--- config.mk ---
export PLATFORM = asap7
export DESIGN_NAME = frame_shadow_flat
export DESIGN_NICKNAME = d
export VERILOG_FILES = /design/src/rtl/frame_shadow_pkg.sv /design/src/rtl/frame_shadow_if.sv /design/src/rtl/vsync_edge_sync.sv /design/src/rtl/frame_shadow.sv /design/src/flat_wrapper.sv
export SDC_FILE = /design/constraint.sdc
export NUM_CORES = 1
export LEC_CHECK = 0
export BUFFER_PORTS_ARGS = -buffer_cell BUFx2_ASAP7_75t_R
export CAP_MARGIN = 15
export CELL_PAD_IN_SITES_DETAIL_PLACEMENT = 0
export CELL_PAD_IN_SITES_GLOBAL_PLACEMENT = 2
export CORE_UTILIZATION = 44
export CORNER = WC
export DETAILED_ROUTE_END_ITERATION = 6
export PLACE_DENSITY_LB_ADDON = 0.1
export SLEW_MARGIN = 20
export SYNTH_ARGS = -nofsm -noshare
export SYNTH_HDL_FRONTEND = slang
export SYNTH_SLANG_ARGS = --single-unit
--- constraint.sdc ---
# times in ps, capacitances in fF
create_clock -name clock -period 1150 [get_ports clock]
set_input_delay 115 -clock clock [delete_from_list [all_inputs] [get_ports clock]]
set_output_delay 115 -clock clock [all_outputs]
set_load 0.5 [all_outputs]
--- src/rtl/frame_shadow_pkg.sv ---
// Shared game constants: slot count, default regfile indices of the
// VGA-visible objects and the frame counter width.
package frame_shadow_pkg;

  localparam int NUM_SLOTS     = 7;
  localparam int FRAME_CNT_W   = 16;

  localparam int REG_BALL_DEF  = 20;
  localparam int REG_LPAD_DEF  = 21;
  localparam int REG_RPAD_DEF  = 22;
  localparam int REG_NOTE1_DEF = 23;

  // Slot positions inside the pending/shadow arrays.
  typedef enum logic [2:0] {
    SLOT_BALL  = 3'd0,
    SLOT_LPAD  = 3'd1,
    SLOT_RPAD  = 3'd2,
    SLOT_NOTE1 = 3'd3,
    SLOT_NOTE2 = 3'd4,
    SLOT_NOTE3 = 3'd5,
    SLOT_NOTE4 = 3'd6
  } slot_e;

endpackage

--- src/rtl/frame_shadow_if.sv ---
// Processor regfile write port as seen by the frame shadow block.
interface frame_shadow_if;
  logic        ctrl_writeEnable;
  logic [4:0]  ctrl_writeReg;
  logic [31:0] data_writeReg;

  modport master (output ctrl_writeEnable, ctrl_writeReg, data_writeReg);
  modport slave  (input  ctrl_writeEnable, ctrl_writeReg, data_writeReg);
endinterface

--- src/rtl/vsync_edge_sync.sv ---
// Two-flop synchronizer for the asynchronous vsync_n plus a falling-edge
// detector producing a registered one-cycle pulse.
module vsync_edge_sync (
  input  logic clock,
  input  logic resetn,
  input  logic vsync_n,
  output logic fall_o
);
  logic       sync1_q, sync1_d;
  logic       sync2_q, sync2_d;
  logic       prev_q, prev_d;
  logic       fall_q, fall_d;
  // vld_pipe[1] marks that sync2 holds a real sample taken after reset.
  // prev only becomes 1 from a real high sample, so a vsync_n that is
  // already low at reset release cannot look like a falling edge.
  logic [1:0] vld_pipe_q, vld_pipe_d;

  // Next-state: shift the synchronizer, track previous sync value, detect 1->0
  always_comb begin
    sync1_d    = vsync_n;
    sync2_d    = sync1_q;
    vld_pipe_d = {vld_pipe_q[0], 1'b1};
    prev_d     = sync2_q & vld_pipe_q[1];
    fall_d     = prev_q & ~sync2_q;
  end

  // State registers; synchronizer idles high
  always_ff @(posedge clock or negedge resetn) begin
    if (!resetn) begin
      sync1_q    <= 1'b1;
      sync2_q    <= 1'b1;
      vld_pipe_q <= '0;
      prev_q     <= 1'b0;
      fall_q     <= 1'b0;
    end else begin
      sync1_q    <= sync1_d;
      sync2_q    <= sync2_d;
      vld_pipe_q <= vld_pipe_d;
      prev_q     <= prev_d;
      fall_q     <= fall_d;
    end
  end

  assign fall_o = fall_q;
endmodule

--- src/rtl/frame_shadow.sv ---
// Double-buffers the game object registers for the VGA side: processor
// writes land in pending registers and are copied to the output shadows
// all at once on each vsync falling edge.
module frame_shadow
  import frame_shadow_pkg::*;
#(
  parameter int REG_BALL  = REG_BALL_DEF,
  parameter int REG_LPAD  = REG_LPAD_DEF,
  parameter int REG_RPAD  = REG_RPAD_DEF,
  parameter int REG_NOTE1 = REG_NOTE1_DEF
) (
  input  logic                   clock,
  input  logic                   resetn,
  frame_shadow_if.slave          wbus,
  input  logic                   vsync_n,
  output logic [31:0]            ball_o,
  output logic [31:0]            left_paddle_o,
  output logic [31:0]            right_paddle_o,
  output logic [31:0]            notes1_o,
  output logic [31:0]            notes2_o,
  output logic [31:0]            notes3_o,
  output logic [31:0]            notes4_o,
  output logic                   commit_o,
  output logic [FRAME_CNT_W-1:0] frame_count_o,
  output logic                   stale_o
);
  localparam logic [NUM_SLOTS-1:0][4:0] SLOT_IDX = {
    5'(REG_NOTE1 + 3), 5'(REG_NOTE1 + 2), 5'(REG_NOTE1 + 1), 5'(REG_NOTE1),
    5'(REG_RPAD), 5'(REG_LPAD), 5'(REG_BALL)
  };

  logic [NUM_SLOTS-1:0][31:0] pend_q, pend_d;
  logic [NUM_SLOTS-1:0][31:0] shadow_q, shadow_d;
  logic [NUM_SLOTS-1:0]       dirty_q, dirty_d;
  logic [FRAME_CNT_W-1:0]     fcnt_q, fcnt_d;
  logic                       stale_q, stale_d;
  logic                       commit;

  vsync_edge_sync u_vsync (
    .clock   (clock),
    .resetn  (resetn),
    .vsync_n (vsync_n),
    .fall_o  (commit)
  );

  // Commit uses the pre-write pending values; a same-cycle write is applied
  // afterwards so it stays dirty for the following frame.
  always_comb begin
    pend_d   = pend_q;
    shadow_d = shadow_q;
    dirty_d  = dirty_q;
    fcnt_d   = fcnt_q;
    stale_d  = stale_q;
    if (commit) begin
      for (int i = 0; i < NUM_SLOTS; i++) begin
        if (dirty_q[i]) begin
          shadow_d[i] = pend_q[i];
          dirty_d[i]  = 1'b0;
        end
      end
      fcnt_d = fcnt_q + 1'b1;
      if (dirty_q == '0) stale_d = 1'b1;
    end
    if (wbus.ctrl_writeEnable) begin
      for (int i = 0; i < NUM_SLOTS; i++) begin
        if (wbus.ctrl_writeReg == SLOT_IDX[i]) begin
          pend_d[i]  = wbus.data_writeReg;
          dirty_d[i] = 1'b1;
        end
      end
    end
  end

  // Slot, counter and stale state
  always_ff @(posedge clock or negedge resetn) begin
    if (!resetn) begin
      pend_q   <= '0;
      shadow_q <= '0;
      dirty_q  <= '0;
      fcnt_q   <= '0;
      stale_q  <= 1'b0;
    end else begin
      pend_q   <= pend_d;
      shadow_q <= shadow_d;
      dirty_q  <= dirty_d;
      fcnt_q   <= fcnt_d;
      stale_q  <= stale_d;
    end
  end

  assign ball_o         = shadow_q[SLOT_BALL];
  assign left_paddle_o  = shadow_q[SLOT_LPAD];
  assign right_paddle_o = shadow_q[SLOT_RPAD];
  assign notes1_o       = shadow_q[SLOT_NOTE1];
  assign notes2_o       = shadow_q[SLOT_NOTE2];
  assign notes3_o       = shadow_q[SLOT_NOTE3];
  assign notes4_o       = shadow_q[SLOT_NOTE4];
  assign commit_o       = commit;
  assign frame_count_o  = fcnt_q;
  assign stale_o        = stale_q;
endmodule

--- src/flat_wrapper.sv ---
// flat-port wrapper written by rule: the top's interface ports become plain ports
module frame_shadow_flat import frame_shadow_pkg::*;
#(
  parameter int REG_BALL  = REG_BALL_DEF,
  parameter int REG_LPAD  = REG_LPAD_DEF,
  parameter int REG_RPAD  = REG_RPAD_DEF,
  parameter int REG_NOTE1 = REG_NOTE1_DEF
)
  (clock, resetn, vsync_n, ball_o, left_paddle_o, right_paddle_o, notes1_o, notes2_o, notes3_o, notes4_o, commit_o, frame_count_o, stale_o, wbus_ctrl_writeEnable, wbus_ctrl_writeReg, wbus_data_writeReg);
  frame_shadow_if wbus_i ();
  input  logic clock;
  input  logic resetn;
  input  logic vsync_n;
  output logic [31:0] ball_o;
  output logic [31:0] left_paddle_o;
  output logic [31:0] right_paddle_o;
  output logic [31:0] notes1_o;
  output logic [31:0] notes2_o;
  output logic [31:0] notes3_o;
  output logic [31:0] notes4_o;
  output logic commit_o;
  output logic [FRAME_CNT_W-1:0] frame_count_o;
  output logic stale_o;
  input wire logic [$bits(wbus_i.ctrl_writeEnable)-1:0] wbus_ctrl_writeEnable;
  input wire logic [$bits(wbus_i.ctrl_writeReg)-1:0] wbus_ctrl_writeReg;
  input wire logic [$bits(wbus_i.data_writeReg)-1:0] wbus_data_writeReg;
  assign wbus_i.ctrl_writeEnable = wbus_ctrl_writeEnable;
  assign wbus_i.ctrl_writeReg = wbus_ctrl_writeReg;
  assign wbus_i.data_writeReg = wbus_data_writeReg;
  frame_shadow #(.REG_BALL(REG_BALL), .REG_LPAD(REG_LPAD), .REG_RPAD(REG_RPAD), .REG_NOTE1(REG_NOTE1)) u_core (.clock(clock), .resetn(resetn), .wbus(wbus_i), .vsync_n(vsync_n), .ball_o(ball_o), .left_paddle_o(left_paddle_o), .right_paddle_o(right_paddle_o), .notes1_o(notes1_o), .notes2_o(notes2_o), .notes3_o(notes3_o), .notes4_o(notes4_o), .commit_o(commit_o), .frame_count_o(frame_count_o), .stale_o(stale_o));
endmodule
# Word-level counts from Yosys, hierarchy flattened
# Index checks and enable logic that the tools add are counted.
# Widths: inputs -> output; s select.
[totals]
inputBits = 41
latch_bits = 0
memories = 0
romBits = 0
ramBits = 0
regBits = 478
wordCells = 58
[op_classes]
n_lt_le_gt_ge = 0
reduce_logical = 16
eq_ne = 7
div_mod_pow = 0
n_bitwise = 3
shift = 0
multipliers = 0
n_addsub = 1
muxes = 9
[op_table]
columns = ["op", "count"]
rows = [
  ["$eq 5x5->1 const B", 7],
  ["$reduce_and 2->1", 15],
  ["$add 16x1->16 const B", 1],
  ["$mux 7", 2],
  ["$logic_not 7->1", 1],
  ["$mux 1", 7],
  ["$and 1x1->1", 2],
  ["$not 1->1", 1],
]

# Logic depth before layout (Yosys ltp)
# Gate-level depths: netlist of the first run.
[depth]
word_depth = 3
ltp_mapped = 6
depth_no_buf = 4

# Cells and area by module
# A second synthesis of the first run with hierarchy kept.
[unflattened]
cells_unflattened = 1816
hier_area_um2 = 294.691
[by_module_without_submodules]
columns = ["module", "seq_area_each_um2", "area_each_um2", "cells_per_inst", "n_inst"]
rows = [
  ["frame_shadow", 178.926, 291.950, 1803, 1],
  ["vsync_edge_sync", 2.274, 2.741, 13, 1],
]

# Worst setup path before layout of the first run
# OpenSTA, ideal clock, no wires.
[synth_path]
path_type = "register to register"
from = "reg u_core.u_vsync.fall_q (netlist: u_core.u_vsync.fall_o)"
to = "reg u_core.fcnt_q[11] (netlist: u_core.frame_count_o[11])"
period_less_slack_ps = 456.5
path_stages_with_launch = 7
setup_time_ps = 37.1
arrival_time_ps = 419.4
n_path_buf = 2
slack_ps = 693.5
path_cell_list = "DFFASRHQNx1 -> BUFx4f -> OR5x1 -> OR5x1 -> BUFx3 -> OR4x1 -> XNOR2x1"
[synth_rtl]
columns = ["item", "line_no", "text"]
rows = [
  ["start, declared", "vsync_edge_sync.sv:12", "logic fall_q, fall_d;"],
  ["start signal, assigned", "vsync_edge_sync.sv:40", "fall_q <= fall_d;"],
  ["end signal, assigned", "frame_shadow.sv:86", "fcnt_q <= fcnt_d;"],
  ["end, declared", "frame_shadow.sv:35", "logic [FRAME_CNT_W-1:0] fcnt_q, fcnt_d;"],
]

# Final worst setup path of the first run
[layout_path]
from = "reg u_core.u_vsync.fall_q (netlist: u_core.u_vsync.fall_o)"
to = "reg u_core.shadow_q (netlist bit u_core.notes3_o[30])"
[layout_between]
elab_chain_len = 1
[layout_lines]
columns = ["item", "line_no", "text"]
rows = [
  ["$reduce_and 2->1 (no source line)", "n/a", ""],
  ["end signal, assigned", "frame_shadow.sv:84", "shadow_q <= shadow_d;"],
  ["end, declared", "frame_shadow.sv:33", "logic [NUM_SLOTS-1:0][31:0] shadow_q, shadow_d;"],
]
# No other way between the ends.
# A chain may end at the register's enable or synchronous reset.

==> qor.yml, run 1 <==
slew_viol_final: 0
worstPathCellList: "BUFx4f, BUFx4f, NOR2x1, BUFx3, OA21x2"
routed_wl_um: 6210
synth.area.top_cells: "DFFASRHQNx1 63%, OA21x2 8.0%, NOR2x1 7.1%, AO21x1 7.1%, NAND2x1 6.8%"
syn_to_final_growth_pct: 19.8
status: "finished clean"
async_flop_share_pct: 100
ant_nets: 0
hold_violations: 0
critPathCaptureType: "flop"
crit_type: "reg -> reg"
nets: 2562
synth-seq-cells: 478
post-synth-top-area-cell: "DFFASRHQNx1"
power_density_nw_per_um2: 3490
dr.pass1.iters: 4
crit_required_ps: 1253
cp_slowest_cell: "BUFx3"
post-route-drc-count: 0
crit_buf_inv: 3
numCtsBuffers: 27
htree_levels: 1
gp_congestion: 0.552
insertion_delay_ps: 147
post-place-cells: 2718
dpl.hpwl_um: 4170
max_cap_violations: 0
finClkSkew_ps: 17.3
grt_first_pass_wirelength_um: 9430
cts_setup_buffers: 0
final_cells: 2778
netlist_area_um2: 288
synth_warnings: 1
finalCritPeriodShare_pct: 43.2
m4_length_um: 522
arrival_ps: 599
max-slew-margin-rel_pct: 19.0
clk_pin_slew_ps: 24
cts-root-buf: "BUFx8"
grt_usage_pct: 9.70
synthDistinctLibCells: 21
clkSinkCount: 478
synth.most_common_cell: "DFFASRHQNx1"
gr-total-overflow: 0
critPathMaxFanout: 40
m2Wirelength_um: 2500
cellLeakagePower_nw: 2840
dieWidth_um: 27.6
setup_viol: 0
grt_max_degree: 87
cts_tree: "built"
drive_gt1_share_pct: 24.0
timing.fmax_mhz: 2010
start_util_pct: 44.4
ys.flop_type: "DFFASRHQNx1"
io_buffers: 282
drtIter0Drc: 632
grt_pass1_vias: 16328
die_area_um2: 760
cpLargestDelayFamily: "buffers and inverters"
rows: 94
io_pins: 283
avgRoutedWirePerCell_um: 2.23
vias: 18157
syn_avg_cell_area_um2: 0.161
netlist_instances: 1788
synth_seq_area_share_pct: 63.0
wl_m3_um: 2980
period_minus_slack_ps: 497
core_um2: 648
die_h_um: 27.6
timing.critical_path.mode_cell: "BUFx4f"
cts_buffer_depth: 3
grt_setup_unrepaired: "no"
start_kind: "flop"
ir_drop_mv: 1.28
min_path_type: "in -> async"
diodes: 0
critPathMaxStageDelay_ps: 117
setup_tns_ps: 0
avgViaCountPerCell: 6.54
synth_top_area_share_pct: 63.0
yosys-top-cells-count: "478 x DFFASRHQNx1, 258 x INVx1, 233 x NOR2x1"
worstMarginPinSlew_ps: 259
area by class of cell:
type | count | area (um2)
Fill cell | 3513 | 303
Sequential cell | 478 | 181
Multi-Input combinational cell | 957 | 88.4
Timing Repair Buffer | 320 | 25.0
Tie cell | 479 | 21.0
Inverter | 258 | 11.3
Clock buffer | 37 | 9.81
Tap cell | 236 | 6.88
Clock inverter | 13 | 1.24
cell usage in the layout, fill, tap and decap left out, types with 6 or more instances in the layout:
cell type    netlist  layout
DFFASRHQNx1      478     478
OR3x1              6       6
NOR2x1           233     233
BUFx2             92     296
NAND2x1          225     225
INVx1            258     258
BUFx16f            0      27
AO21x1           232     232
XNOR2x2            8       8
OA21x2           225     225
TIEHIx1            1     479
BUFx3              1       8
BUFx8              0       6
BUFx5              0      10
what timing repair did:
action	in CTS	in global routing
hold buffers	3	0
resized for setup	0	0
endpoints found under the hold margin	30	0
worst paths after layout:
kind                                               from                            to  slack [ps]  depth (start not counted)
setup / recovery                  u_core.u_vsync.fall_o           u_core.notes3_o[30]         653                          5
hold / removal                                   resetn           u_core.notes1_o[20]          15                          2
setup reg to reg                  u_core.u_vsync.fall_o           u_core.notes3_o[30]         653                          5
hold reg to reg            u_core.u_vsync.vld_pipe_q[0]  u_core.u_vsync.vld_pipe_q[1]          63                          1
max in group asynchronous                        resetn        u_core.u_vsync.sync1_q         851                          3
min in group clock               wbus_data_writeReg[28]            u_core.pend_q[124]          19                          2
per-stage QoR:
step                      area (um2)  utilization, %  setup WS (ps)  hold slack, ps  power, mW
after floorplan                  309               -            693            67.2      0.796
after global placement           332            51.2            581            70.1      0.927
after detailed placement         332            51.2            575            70.3      0.930
after CTS                        343            53.0            565            9.48       1.21
after global routing             345            53.2            628            7.99       1.25
final                            345            53.2            653            15.3       1.20
cell families (layout without fill, tap and decap cells):
group / Yosys count / count (layout) / synth area share, %
AOI/OAI and AO/OA: 459 / 459 / 15.1
xor gates and xnor gates: 13 / 13 / 0.745
buffers and inverters: 352 / 628 / 6.32
DFF: 478 / 478 / 63.0
other: 1 / 479 / 0.0152
and+or+nand+nor: 485 / 485 / 14.8
per-layer routing:
layer,vias up,share of wire [%],GRT usage [%]
M7,-,0,0
M6,0,0,0
M5,0,3.2,1.94
M4,191,8.4,2.06
M3,962,48,19.4
M2,10494,40,24.5
M1,6510,-,-
flip-flops by register name (all words and copies together) (netlist names):
name                       cells
u_core.notes4_o               32
u_core.u_vsync.vld_pipe_q      2
u_core.left_paddle_o          32
u_core.u_vsync.fall_o          1
u_core.u_vsync.sync2_q         1
u_core.stale_o                 1
u_core.right_paddle_o         32
u_core.pend_q                224
u_core.notes3_o               32
u_core.frame_count_o          16
u_core.u_vsync.prev_q          1
u_core.notes2_o               32
u_core.ball_o                 32
u_core.notes1_o               32
u_core.dirty_q                 7
u_core.u_vsync.sync1_q         1
report_power, final:
part | internal, mW | switching, mW
sequential | 0.524 | 0.0598
clock | 0.146 | 0.136
combinational | 0.191 | 0.143
total | 0.860 | 0.339
Power figures use the tool's default switching activity.
==> run 2, diff against run 1 <==
--- a/config.mk
+++ b/config.mk
@@ -5,11 +5,12 @@
 export SDC_FILE = /design/constraint.sdc
 export NUM_CORES = 1
 export LEC_CHECK = 0
+export ABC_AREA = 1
 export BUFFER_PORTS_ARGS = -buffer_cell BUFx2_ASAP7_75t_R
 export CAP_MARGIN = 15
 export CELL_PAD_IN_SITES_DETAIL_PLACEMENT = 0
 export CELL_PAD_IN_SITES_GLOBAL_PLACEMENT = 2
-export CORE_UTILIZATION = 44
+export CORE_UTILIZATION = 37
 export CORNER = WC
 export DETAILED_ROUTE_END_ITERATION = 6
 export PLACE_DENSITY_LB_ADDON = 0.1
==> constraint.sdc (replaced) <==
# times in ps, capacitances in fF
create_clock -name clock -period 420 [get_ports clock]
set_input_delay 42 -clock clock [delete_from_list [all_inputs] [get_ports clock]]
set_output_delay 42 -clock clock [all_outputs]
set_load 0.5 [all_outputs]
==> run 2 against run 1 <==
  * Critical path depth unchanged
  * Final cell count grew 7.1%
  * Flip-flop and latch count stayed put
  * Worst hold slack got worse by 5.7 ps
  * Maximum frequency up 28%
  * Global-route usage decreased by 0.58 points
  * Utilization shrank 8.1 points
  * Combinational power rose to 2.8 times the previous value
  * Critical path type unchanged
  * Largest cell class unchanged
==> qor.yml, run 2 <==
status: "finished clean"
netlist_area_um2: 304
grt_setup_unrepaired: "no"
start_kind: "flop"
grt_first_pass_wirelength_um: 10700
post-route-drc-count: 0
hold_violations: 0
drive_gt1_share_pct: 24.8
synthDistinctLibCells: 25
finalCoreUtilization_pct: 45.0
max_cap_violations: 0
rows: 105
synth_seq_area_share_pct: 59.6
async_flop_share_pct: 100
final_common_cell: "TIEHIx1"
diodes: 0
power_density_nw_per_um2: 9000
finalCritPeriodShare_pct: 92.7
core_um2: 811
ff2ff_path_depth: 5
die_h_um: 30.7
ant_nets: 0
crit_required_ps: 523
regArea_um2: 181
setup_tns_ps: 0
grt_pass1_vias: 17988
slew_viol_final: 0
timing.fmax_mhz: 2570
clkSinkCount: 478
nets: 2734
ir_drop_mv: 3.55
cts-root-buf: "BUFx8"
holdPathEnd: "u_core.pend_q[193]"
ys.flop_type: "DFFASRHQNx1"
gr-total-overflow: 0
synth_warnings: 1
yosys-top-cells-count: "478 x DFFASRHQNx1, 331 x INVx1, 231 x OAI21x1"
cts_tree: "built"
synth-seq-cells: 478
dpl.hpwl_um: 5040
netlist_instances: 1900
gp_congestion: 0.545
routed_wl_um: 7220
setup_viol: 0
syn_avg_cell_area_um2: 0.160
r2r-end: "u_core.ball_o[10]"
avgViaCountPerCell: 6.69
dieWidth_um: 30.7
period_minus_slack_ps: 389
post-place-cells: 2879
hold_start: "wbus_data_writeReg[1]"
post-synth-top-area-cell: "DFFASRHQNx1"
insertion_delay_ps: 145
grt_usage_pct: 9.12
max-slew-margin-rel_pct: 33.2
clk_pin_slew_ps: 25
finClkSkew_ps: 15.4
synth_top_area_share_pct: 59.6
dr.pass1.iters: 4
r2r-start: "u_core.u_vsync.fall_o"
start_util_pct: 37.5
crit_type: "reg -> reg"
io_buffers: 282
min_path_type: "in -> reg"
syn_to_final_growth_pct: 20.1
cellLeakagePower_nw: 3240
ff2ff_setup_slack_ps: 31
multi_input_area_um2: 98.2
avgRoutedWirePerCell_um: 2.43
grt_max_degree: 58
synth.most_common_cell: "DFFASRHQNx1"
cts_buffer_depth: 3
whs_path_depth: 3
die_area_um2: 941
largest_register_ffs: 224
final_cell_mix: "479 x TIEHIx1, 478 x DFFASRHQNx1, 343 x BUFx2, 331 x INVx1, 231 x OAI21x1"
critPathMaxFanout: 25
drtIter0Drc: 363
vias: 19906
top_register: "u_core.pend_q"
critPathCaptureType: "flop"
final_cells: 2974
htree_levels: 1
arrival_ps: 492
synth.area.top_cells: "DFFASRHQNx1 60%, OAI21x1 8.9%, AO21x1 6.5%, NAND2x1 6.2%, OA21x2 5.8%"
numCtsBuffers: 29
nFillCells: 4184
worstMarginPinSlew_ps: 214
io_pins: 283
-- run 2: cell count changes in the layout (fill, tap and decap cells not counted), moves of 14 or more --
cell,change
BUFx3,+14
NAND2x2,+23
BUFx2,+47
INVx1,+73
OAI21x1,+229
NOR2x1,-165
OA21x2,-51
BUFx6f,+15
-- run 2: routing by layer --
| metal | vias to the layer above | global-route usage, % | wire (um) |
|---|---|---|---|
| M1 | 7026 | - | - |
| M2 | 11704 | 22.9 | 2980 |
| M3 | 982 | 18.4 | 3510 |
| M4 | 194 | 2.03 | 561 |
| M5 | 0 | 1.38 | 160 |
| M6 | 0 | 0 | 0 |
| M7 | - | 0 | 0 |
-- run 2: what timing repair did --
action | 4_1_cts | 5_1_grt
endpoints found under the setup margin | 1 | 1
endpoints found under the hold margin | 259 | 0
pin swaps | 0 | 0
cloned | 0 | 0
hold buffers | 40 | 0
setup buffers | 0 | 4
-- run 2: cell families after synthesis --
| kind of cell | count (synthesis) | share of synthesized area [%] |
|---|---|---|
| flops | 478 | 59.6 |
| other cells | 1 | 0.0144 |
| buf+inv | 443 | 8.13 |
| simple gates | 333 | 10.4 |
| compound gates | 634 | 21.3 |
| xor+xnor | 11 | 0.580 |
-- run 2: cell type report --
cell class / instances / share of cell area [%]
Multi-Input combinational cell: 978 / 26.9
Inverter: 334 / 4.02
Clock inverter: 10 / 0.307
Timing Repair Buffer: 393 / 8.47
Sequential cell: 478 / 49.6
Tie cell: 479 / 5.73
Tap cell: 263 / 2.10
Clock buffer: 39 / 2.92
-- run 2: report_power, final --
part	internal, mW	switching (mW)
registers	1.40	0.143
clock network	0.430	0.378
logic	0.496	0.442
total	2.32	0.962
-- run 2: stage by stage --
| stage | instance area [um2] | setup slack, ps | hold slack (ps) | power (mW) |
|---|---|---|---|---|
| final | 365 | 30.5 | 9.67 | 3.29 |
| after CTS | 365 | 4.03 | 1.97 | 3.32 |
| after detailed placement | 350 | 12.1 | 54.3 | 2.51 |
| after floorplan | 325 | 80.7 | -0.842 | 2.15 |
| after global routing | 365 | 14.8 | 2.62 | 3.42 |
| after global placement | 350 | 20.3 | 54.2 | 2.50 |
-- run 2: how the worst max path moves through the flow --
stage                                        from                       end  cells after the start
after global placement      wbus_ctrl_writeEnable        u_core.pend_q[190]                      6
after detailed placement    wbus_ctrl_writeReg[4]        u_core.pend_q[155]                      6
after global routing      u_core.frame_count_o[4]          frame_count_o[4]                      2
after floorplan             u_core.u_vsync.fall_o  u_core.frame_count_o[15]                      6
after CTS                   u_core.u_vsync.fall_o                  commit_o                      3
final                       u_core.u_vsync.fall_o         u_core.ball_o[10]                      5
-- run 2: critical path, stage by stage (launching register included) --
cell and delay [ps]:
DFFASRHQNx1 93, BUFx10 45, BUFx6f 33, NOR2x2 40, BUFx5 77, OA21x2 48
==> run 3, diff against run 2 <==
--- a/config.mk
+++ b/config.mk
@@ -12,9 +12,13 @@
 export CELL_PAD_IN_SITES_GLOBAL_PLACEMENT = 2
 export CORE_UTILIZATION = 37
 export CORNER = WC
+export CTS_CLUSTER_DIAMETER = 20
 export DETAILED_ROUTE_END_ITERATION = 6
+export MAX_ROUTING_LAYER = M5
 export PLACE_DENSITY_LB_ADDON = 0.1
 export SLEW_MARGIN = 20
 export SYNTH_ARGS = -nofsm -noshare
 export SYNTH_HDL_FRONTEND = slang
+export SYNTH_HIERARCHICAL = 1
+export SYNTH_MINIMUM_KEEP_SIZE = 0
 export SYNTH_SLANG_ARGS = --single-unit
==> run 3 against run 2 <==
  * Clock skew increased by 1.9 ps
  * Clock-buffer cell count increased by 4
  * Combinational power decreased by 3.4%
  * Synthesized cell count increased by 12%
  * Power decreased by 0.44%
  * Flip-flop and latch count unchanged
  * Clock power increased by 2%
  * Critical path type unchanged
==> qor.yml, run 3 <==
nFillCells: 4608
holdPathEnd: "u_core/pend_q[62]"
numCtsBuffers: 29
cellLeakagePower_nw: 3460
setup_tns_ps: 0
clkSinkCount: 478
drive_gt1_share_pct: 18.7
whs_path_depth: 4
gp_congestion: 0.598
grt_pass1_vias: 19219
synth_top_area_share_pct: 54.4
cp_slowest_cell: "DFFASRHQNx1"
grt_usage_pct: 12.7
avgRoutedWirePerCell_um: 2.66
htree_levels: 1
async_flop_share_pct: 100
multi_input_area_um2: 124
netlist_area_um2: 333
ir_drop_mv: 3.56
power_density_nw_per_um2: 8340
stdcell_area_um2: 393
regArea_um2: 181
timing.fmax_mhz: 2590
finalCritPeriodShare_pct: 92.0
post-route-drc-count: 0
place_worst_setup_slack_ps: 30.6
syn_avg_cell_area_um2: 0.157
grt_setup_unrepaired: "no"
post-place-cells: 3086
die_area_um2: 1020
period_minus_slack_ps: 386
post-synth-top-area-cell: "DFFASRHQNx1"
holdWs_ps: 7.38
dpl.hpwl_um: 5740
post_dp_cell_area_um2: 377
critPathMaxStageDelay_ps: 89
crit_required_ps: 526
slew_viol_final: 0
power.total_mw: 3.27
rows: 110
die_h_um: 32.0
timing.critical_path.mode_cell: "BUFx6f"
grt_max_degree: 54
synthDistinctLibCells: 29
start_util_pct: 37.4
final_common_cell: "TIEHIx1"
finClkSkew_ps: 17.3
drtIter0Drc: 586
synth_seq_area_share_pct: 54.4
cts-root-buf: "BUFx8"
max_cap_violations: 0
r2r-start: "u_core/u_vsync/fall_o"
timing.final.ws_setup_ps: 33.5
worstMarginPinSlew_ps: 191
ys.flop_type: "DFFASRHQNx1"
clk_pin_slew_ps: 25
status: "finished clean"
ff2ff_path_depth: 6
insertion_delay_ps: 146
worstPathCellList: "INVx2, BUFx3, BUFx6f, NAND2x2, BUFx6f, AO21x1"
core_um2: 890
largest_register_ffs: 224
netlist_instances: 2127
ant_nets: 0
synth_warnings: 34
crit_type: "reg -> reg"
arrival_ps: 492
max-slew-margin-rel_pct: 40.3
nets: 2932
io_pins: 283
synth-seq-cells: 478
hold_start: "wbus_data_writeReg[30]"
io_buffers: 282
cts_buffer_depth: 3
vias: 21322
min_path_type: "in -> reg"
dr.pass1.iters: 4
syn_to_final_growth_pct: 17.8
avgViaCountPerCell: 6.69
start_kind: "flop"
grt_first_pass_wirelength_um: 12300
ff2ff_setup_slack_ps: 34
top_register: "u_core/pend_q"
r2r-end: "u_core/notes4_o[26]"
gr-total-overflow: 0
final_cell_mix: "479 x TIEHIx1, 478 x DFFASRHQNx1, 419 x AO21x1, 359 x BUFx2, 256 x INVx1"
setup_viol: 0
final_cells: 3189
hold_violations: 0
finalCoreUtilization_pct: 44.1
cts_tree: "built"
dieWidth_um: 32.0
diodes: 0
synth.most_common_cell: "DFFASRHQNx1"
synth.area.top_cells: "DFFASRHQNx1 54%, AO21x1 11%, NAND3x1 9.5%, NOR2x1 6.4%, NAND2x1 6.3%"
critPathCaptureType: "flop"
routed_wl_um: 8490
critPathMaxFanout: 28
yosys-top-cells-count: "478 x DFFASRHQNx1, 419 x AO21x1, 257 x INVx1"
==> run 3: cell count changes after synthesis, sizes merged, moves of 9 or more <==
cell and delta:
AND2 +32, AO21 +193, BUF +64, INV -72, NAND2 +9, NAND3 +194, NOR2 +167, OA21 -174
OAI21 -226, OR3 +33
==> run 3: worst max-delay path by stage <==
stage,cells past startpoint,end,start,slack (ps)
6_report,6,u_core/notes4_o[26],u_core/u_vsync/fall_o,34
5_1_grt,2,frame_count_o[12],u_core/frame_count_o[12],13
4_1_cts,3,commit_o,u_core/u_vsync/fall_o,9
3_5_place_dp,7,u_core/pend_q[74],wbus_ctrl_writeEnable,31
3_3_place_gp,7,u_core/pend_q[84],wbus_ctrl_writeReg[4],28
2_1_floorplan,8,u_core/notes1_o[10],u_core/u_vsync/fall_o,67
==> run 3: worst max-delay path, delay by kind of cell, from the launching register on <==
kind	cells	cell delay, ps
AO/OA/AOI/OAI	1	40
AND/OR/NAND/NOR	1	49
buffers and inverters	4	150
flip-flops	1	89
==> run 3: cell type report <==
class,instances,area share (%)
Sequential cell,478,46.2
Multi-Input combinational cell,1212,31.6
Timing Repair Buffer,429,8.88
Tie cell,479,5.34
Inverter,262,2.95
Clock buffer,43,2.84
Tap cell,276,2.05
Clock inverter,10,0.227
==> run 3: cells by family after synthesis <==
family                    synth area share, %
AOI/OAI and AO/OA                        11.4
xor gates and xnor gates                0.433
buffers and inverters                    8.43
DFF                                      54.4
other                                  0.0262
and+or+nand+nor                          25.3
==> run 3: report_power, final <==
group	switching, mW	internal (mW)
clock	0.383	0.445
sequential	0.149	1.39
combinational	0.454	0.451
total	0.986	2.29
==> run 3: metal layers <==
layer | global-route usage [%] | routed length (um)
M6 | - | 0
M3 | 19.8 | 4150
M4 | 2.07 | 545
M2 | 24.5 | 3600
M5 | 1.48 | 195
M7 | - | 0
==> run 3: what timing repair did <==
action / CTS / global route
endpoints found under the setup margin: 1 / 1
pin swaps: 0 / 0
hold buffers: 47 / 1
endpoints found under the hold margin: 246 / 1
gates cloned: 0 / 0
setup buffers: 0 / 2
